File: config.mk
export PLATFORM = asap7
export DESIGN_NAME = sd_cmd_arbiter
export DESIGN_NICKNAME = d
export VERILOG_FILES = /design/src/rtl/sd_cmd_arbiter.sv
export SDC_FILE = /design/constraint.sdc
export NUM_CORES = 1
export LEC_CHECK = 0
export BUFFER_PORTS_ARGS = -buffer_cell BUFx2_ASAP7_75t_R
export CAP_MARGIN = 20
export CORE_MARGIN = 1.5
export CORE_UTILIZATION = 30
export CORNER = TC
export DETAILED_ROUTE_END_ITERATION = 8
export GPL_TIMING_DRIVEN = 0
export HOLD_SLACK_MARGIN = 8.0
export REMOVE_ABC_BUFFERS = 1
export SLEW_MARGIN = 25
export SYNTH_ARGS = -nofsm -noshare
export SYNTH_HDL_FRONTEND = slang
export SYNTH_SLANG_ARGS = --single-unit
File: constraint.sdc
# times in ps, capacitances in fF
create_clock -name arb_clk_i -period 780 [get_ports arb_clk_i]
set_input_delay 156 -clock arb_clk_i [delete_from_list [all_inputs] [get_ports arb_clk_i]]
set_output_delay 156 -clock arb_clk_i [all_outputs]
set_load 1 [all_outputs]
File: src/rtl/sd_cmd_arbiter.sv
// Round-robin arbiter that shares one SPI command engine between two requesters.
// Each transfer runs LOAD -> START -> WAIT -> RESP. A transfer ends on a done edge or on a timeout.
module sd_cmd_arbiter #(
    parameter logic [15:0] TIMEOUT_CYC = 16'd50000,
    parameter logic [47:0] IDLE_CMD    = 48'hFFFF_FFFF_FFFF
) (
    input  logic        arb_clk_i,
    input  logic        arb_rst_i,
    input  logic        req0_i,
    input  logic        req1_i,
    input  logic [47:0] cmd0_i,
    input  logic [47:0] cmd1_i,
    output logic        gnt0_o,
    output logic        gnt1_o,
    output logic        done0_o,
    output logic        done1_o,
    output logic [47:0] resp_o,
    output logic        err_o,
    output logic        busy_o,
    output logic [47:0] instruction_sd_o,
    output logic        spi_rst_o,
    output logic        spi_start_o,
    input  logic [47:0] spi_data_i,
    input  logic        spi_done_i
);

    localparam logic [2:0] S_IDLE  = 3'd0;
    localparam logic [2:0] S_LOAD  = 3'd1;
    localparam logic [2:0] S_START = 3'd2;
    localparam logic [2:0] S_WAIT  = 3'd3;
    localparam logic [2:0] S_RESP  = 3'd4;

    logic [2:0]  state_q, state_d;
    logic [47:0] cmd_q, cmd_d;
    logic [47:0] resp_q, resp_d;
    logic [15:0] cnt_q, cnt_d;
    logic        owner_q, owner_d;
    logic        last_q, last_d;
    logic        err_q, err_d;
    logic [1:0]  done_q, done_d;
    logic        sd_q, sd2_q;
    logic [1:0]  gnt;
    logic        win0, win1, done_edge;

    // last_q = 1 means requester 1 was served last, so requester 0 wins a tie
    assign win0 = req0_i & (~req1_i | last_q);
    assign win1 = req1_i & (~req0_i | ~last_q);

    // An edge seen on the first WAIT cycle reflects a done level that was already high on entry
    assign done_edge = sd_q & ~sd2_q & (cnt_q != 16'd0);

    always_comb begin
        state_d = state_q;
        cmd_d   = cmd_q;
        resp_d  = resp_q;
        cnt_d   = cnt_q;
        owner_d = owner_q;
        last_d  = last_q;
        err_d   = err_q;
        done_d  = 2'b00;
        gnt     = 2'b00;
        case (state_q)
            S_IDLE: begin
                if (win0 | win1) begin
                    gnt     = {win1, win0};
                    owner_d = win1;
                    cmd_d   = win1 ? cmd1_i : cmd0_i;
                    err_d   = 1'b0;
                    state_d = S_LOAD;
                end
            end
            S_LOAD:  state_d = S_START;
            S_START: begin
                cnt_d   = 16'd0;
                state_d = S_WAIT;
            end
            S_WAIT: begin
                cnt_d = cnt_q + 16'd1;
                // A timeout wins over a done edge that arrives in the same cycle
                if (cnt_d == TIMEOUT_CYC - 16'd1) begin
                    err_d   = 1'b1;
                    state_d = S_RESP;
                end else if (done_edge) begin
                    resp_d  = spi_data_i;
                    state_d = S_RESP;
                end
            end
            S_RESP: begin
                done_d[owner_q] = 1'b1;
                last_d          = owner_q;
                state_d         = S_IDLE;
            end
            default: state_d = S_IDLE;
        endcase
    end

    always_ff @(posedge arb_clk_i or posedge arb_rst_i) begin
        if (arb_rst_i) begin
            state_q <= S_IDLE;
            cmd_q   <= IDLE_CMD;
            resp_q  <= 48'd0;
            cnt_q   <= 16'd0;
            owner_q <= 1'b0;
            last_q  <= 1'b1;
            err_q   <= 1'b0;
            done_q  <= 2'b00;
            sd_q    <= 1'b0;
            sd2_q   <= 1'b0;
        end else begin
            state_q <= state_d;
            cmd_q   <= cmd_d;
            resp_q  <= resp_d;
            cnt_q   <= cnt_d;
            owner_q <= owner_d;
            last_q  <= last_d;
            err_q   <= err_d;
            done_q  <= done_d;
            sd_q    <= spi_done_i;
            sd2_q   <= sd_q;
        end
    end

    // The IDLE grant is combinational, so it is masked while reset holds the FSM in IDLE
    assign gnt0_o           = gnt[0] & ~arb_rst_i;
    assign gnt1_o           = gnt[1] & ~arb_rst_i;
    assign done0_o          = done_q[0];
    assign done1_o          = done_q[1];
    assign resp_o           = resp_q;
    assign err_o            = err_q;
    assign busy_o           = (state_q != S_IDLE);
    assign instruction_sd_o = (state_q == S_IDLE) ? IDLE_CMD : cmd_q;
    assign spi_rst_o        = (state_q != S_LOAD);
    assign spi_start_o      = (state_q == S_START);

endmodule

==> After elaboration in Yosys (flattened, before gate mapping) <==
Cells that the tools add are included.
{ "word_totals": {"output_inout_bits": 104, "n_memories": 0, "ff_bits": 122, "rom_bits": 0, "latch_bits": 0, "ram_bits": 0, "in_bits": 149} }
{ "op_classes": {"n_reduce_logical": 10, "n_shift": 0, "multipliers": 0, "bitwise_logic": 15, "n_lt_le_gt_ge": 2, "eq_ne": 9, "addsub": 1, "mux": 15, "div_mod_pow": 0} }
{ "ops": {"columns": ["operator", "count"], "rows": [
  ["2-to-1 mux 48 bit", 2],
  ["case mux 16 bit (2 select lines)", 1],
  ["adder 16 x 1 -> 16 bit (second input constant)", 1],
  ["== test 16 bit (second input constant)", 1],
  ["nonzero test 16 bit", 1],
  ["case mux 3 bit (4 select lines)", 1],
  ["2-to-1 mux 3 bit", 3],
  ["bitwise AND 1 bit", 6],
  ["== test 3 x 2 -> 1 bit (second input constant)", 2],
  ["2-to-1 mux 2 bit", 3],
  ["NOT 1 bit", 6],
  ["AND reduction 3 bit", 2],
  ["inequality test 2 bit (second input constant)", 2],
  ["AND reduction 2 bit", 2],
  ["nonzero test 2 bit", 2],
  ["== test 3 x 1 -> 1 bit (second input constant)", 1],
  ["== test 3 bit (second input constant)", 1],
  ["zero test 3 bit", 1],
  ["2-to-1 mux 1 bit", 3],
  ["inequality test 3 x 1 -> 1 bit (second input constant)", 1],
  ["inequality test 3 bit (second input constant)", 1],
  ["OR 1 bit", 3],
  ["nonzero test 3 bit", 1],
  ["< comparator 1 x 2 -> 1 bit (second input constant)", 1],
  ["4 further kinds", 4]
]} }

==> Depth between registers and ports, before layout <==
{ "depth": {"word_depth": 7, "depth_mapped": 10} }

==> Least setup slack after synthesis <==
Ideal clock, no wire load.
{ "synth_timing": {"kind": "input port to output port", "start": "in arb_rst_i", "end": "out gnt0_o", "arrival_time_ps": 699.9, "required_ps": 624.0, "setup_slack_ps": -75.9, "n_path_buf": 0, "stages": 2, "path_cell_list": "INVx1 AND4x1"} }
{ "synth_via": {"elab_chain_len": 2} }
{ "synth_rtl": {"columns": ["element", "line", "source"], "rows": [
  ["start, declared", "8", "input logic arb_rst_i,"],
  ["NOT 1 bit", "124", "assign gnt0_o = gnt[0] & ~arb_rst_i;"],
  ["bitwise AND 1 bit", "124", null],
  ["end, declared", "13", "output logic gnt0_o,"]
]} }
No other way between the ends.

==> Worst setup path after layout <==
{ "layout_timing": {"start": "reg cnt_q[2]", "end": "reg resp_q[15] (netlist: resp_o[15])"} }
{ "layout_via": {"elab_chain_len": 4} }
{ "layout_rtl": {"columns": ["element", "line", "source"], "rows": [
  ["start, declared", "36", "logic [15:0] cnt_q, cnt_d;"],
  ["start signal, assigned", "113", "cnt_q <= cnt_d;"],
  ["adder 16 x 1 -> 16 bit", "78", "cnt_d = cnt_q + 16'd1;"],
  ["== test 16 bit", "80", "if (cnt_d == TIMEOUT_CYC - 16'd1) begin"],
  ["NOT 1 bit (no line)", null, null],
  ["AND reduction 3 bit (no line) *", null, null],
  ["end signal, assigned", "112", "resp_q <= resp_d;"],
  ["end, declared", "35", "logic [47:0] resp_q, resp_d;"]
]} }
Mark *: on every way between the ends. The rest lies on a longest branch, timed or not.
A chain may end at the register's enable or synchronous reset.

==> flow_metrics.tcl <==
set metrics [dict create \
    grt_pass1_wl_mm 4.794 \
    worst_slew_pin_slew_ps 204.0 \
    yosysTopAreaCell "DFFASRHQNx1" \
    reg2reg_depth 8 \
    yosys.cell_types.count 30 \
    placement_rows 70 \
    coreArea_um2 360.3 \
    crit_required_ps 856 \
    crit_path_start_kind "flip-flop" \
    final.setup_skew_ps 5.720 \
    post_cts.resized_instances 0 \
    worst-setup-path-type "flip-flop to flip-flop" \
    synth_compound_gate_area_share_pct 25.09 \
    post_synth_and_or_nand_nor_area_fraction_pct 21.84 \
    die-width_um 22.12 \
    drt_iter0_markers 127 \
    result_of_the_run "completed" \
    grt_setup_unrepaired "false" \
    mappedNetlistArea_um2 109.7 \
    cts.repair_timing.setup_buffer_count 0 \
    clock_path_buffers 2 \
    cts-root-buf "BUFx4" \
    setup_viol 0 \
    layout.nets 1315 \
    yosys.area_share.xor_xnor_pct 0.2925 \
    arrival_ps 607 \
    maxClockFrequency_mhz 1882 \
    ioPinCount 253 \
    wirelength_routed_mm 3.172 \
    synth_seq_cells 122 \
    mostFrequentLayoutCells "BUFx2, DFFASRHQNx1, TIEHIx1" \
    power_leakage_uw 0.1055 \
    synthDominantCellAreaShare_pct 42.17 \
    initial_core_util_pct 30.44 \
    drc_errors 0 \
    place.port_buffers 252 \
    fillerInstances 1856 \
    period_needed_ps 531.4 \
    cts.htree.levels 4 \
    post_drt_via_cell_ratio 7.086 \
    mostFrequentLayoutCell "BUFx2" \
    hold_path_class "flip-flop to flip-flop" \
    main_combinational_cell_family_by_area_after_synthesis "compound AO/OA/AOI/OAI gates" \
    post_layout_nonfiller_instances 1319 \
    num_antenna_cells 0 \
    cts-hold-fix-buffers 0 \
    syn2layout_area_growth_pct 31.03 \
    detail-route-antenna-nets 0 \
    yosys.area_share.adder_pct 0 \
    syn-mean-instance-area_um2 0.1344 \
    dpl.hpwl_mm 2.328 \
    worst_setup_path_end_kind "flip-flop" \
    cts_made_buffers 17 \
    power_density_mw_per_mm2 7922 \
    library_cell_contributing_the_largest_single_delay_on_the_critical_path "XOR2x2" \
    largest_net_degree_at_the_start_of_global_routing 51 \
    async_reset_ff_share_pct 100.0 \
    grt_pass1_vias 8462 \
    cts.sinks 122 \
    numPlacedInstances 1287 \
    leading_register_cell_type_out_of_synthesis "DFFASRHQNx1" \
    post_synth_main_area_contributors "DFFASRHQNx1, OA211x2, NAND2x1, OAI21x1, OR5x1" \
    final-hold-violation-count 0 \
    critical_path.max_stage_delay_ps 98 \
    cts_tree "built" \
    routabilityCongestion 0.5525 \
    slew_violations 0 \
    num_vias 9347 \
    maxCapViolations 0 \
    track_usage_pct 7.738 \
    critical_path.cell_chain "OR5x1, OR3x1, NOR3x1, XOR2x2, NOR3x1, BUFx6f, BUFx6f, OA211x2" \
    hold_path_depth 1 \
    post_route_cells_drive_above_1_share_pct 37.40 \
    cp_max_fo 50 \
    synth_warnings 1 \
    maxSlewHeadroom_pct 36.24 \
    clk_pin_slew_worst_paths_ps 15 \
    postSynthCellCount 816 \
    post-route-period-util_pct 68.12 \
    die_height_um 22.12 \
    grt_overflow_total 0 \
    design.die.area_um2 489.3 \
    firstDrtPassIters 3 \
    post_drt_wl_per_cell_um 2.405 \
    vdd_ir_drop_max_mv 1.962 \
    synth.yosys.seq_area_share_pct 42.17 \
    final.setup.tns_ps 0 \
    worstSkewPairLatency_ps 86 \
]
Yosys cell counts, drive strengths merged, types with 4 or more instances:
| cell type | n |
|---|---|
| OR3 | 58 |
| OA21 | 6 |
| OAI21 | 57 |
| AOI21 | 50 |
| OR4 | 6 |
| AND4 | 7 |
| AO22 | 6 |
| INV | 122 |
| OA211 | 96 |
| DFFASRHQN | 122 |
| AND2 | 6 |
| BUF | 81 |
| AO21 | 16 |
| OR5 | 52 |
| NOR3 | 4 |
| AND3 | 5 |
| NAND2 | 103 |
where the power goes:
part	switching (µW)	internal, µW
Combinational	282	275
Sequential	76.4	302
Clock	81.5	121
kinds of logic after synthesis:
kind of cell    Yosys count
buf+inv                 203
xor+xnor                  2
compound gates          238
flops                   122
simple gates            250
other cells               1
registers in the layout (all words and copies together), names as in the netlist:
signal and flops:
cmd_q 48, resp_o 48, cnt_q 16, state_q 3, done_q 2, err_o 1, last_q 1, owner_q 1
sd2_q 1, sd_q 1
per-layer routing:
layer | wire length (µm) | global-route usage (%)
M2 | 1208 | 17.37
M5 | 95 | 1.881
M6 | 0 | 0
M3 | 1345 | 13.38
M7 | 0 | 0
M4 | 523 | 5.828
per-stage QoR:
stage	power [µW]	worst slack (ps)	instance area, µm²	hold slack (ps)	utilization (%)
finish	1138	248.6	143.7	48.26	39.89
global route	1186	233.9	143.7	50.54	39.89
CTS	1148	254.6	143.7	48.78	39.89
detailed placement	944.8	239.0	138.6	53.05	38.46
global placement	903.7	-251.7	131.2	52.49	36.41
floorplan	727.4	-75.94	108.7	50.09	-
cell type report:
class	instances	area [µm²]	share of cell area (%)
tie	122	5.336	3.713
sequential	122	46.25	32.18
tap	140	4.082	2.841
inverter	122	5.409	3.764
multi-input combinational	490	51.80	36.05
clock buffer	23	4.432	3.084
timing repair buffer	291	25.69	17.88
clock inverter	9	0.6998	0.4870
path summary, 6_finish.rpt:
kind	to	slack, ps	from
max	resp_o[15]	249	cnt_q[2]
min	sd2_q	48	sd_q
max reg2reg	resp_o[15]	249	cnt_q[2]
min reg2reg	sd2_q	48	sd_q
max in group asynchronous	cmd_q[10]	536	arb_rst_i
min in group asynchronous	owner_q	95	arb_rst_i
worst max-delay path: cells and delay by family, from the launching register on:
kind,cells,cell delay [ps]
simple gates,4,226
xor+xnor,1,98
flops,1,85
buf+inv,2,67
compound gates,1,35
Power figures use the tool's default switching activity.
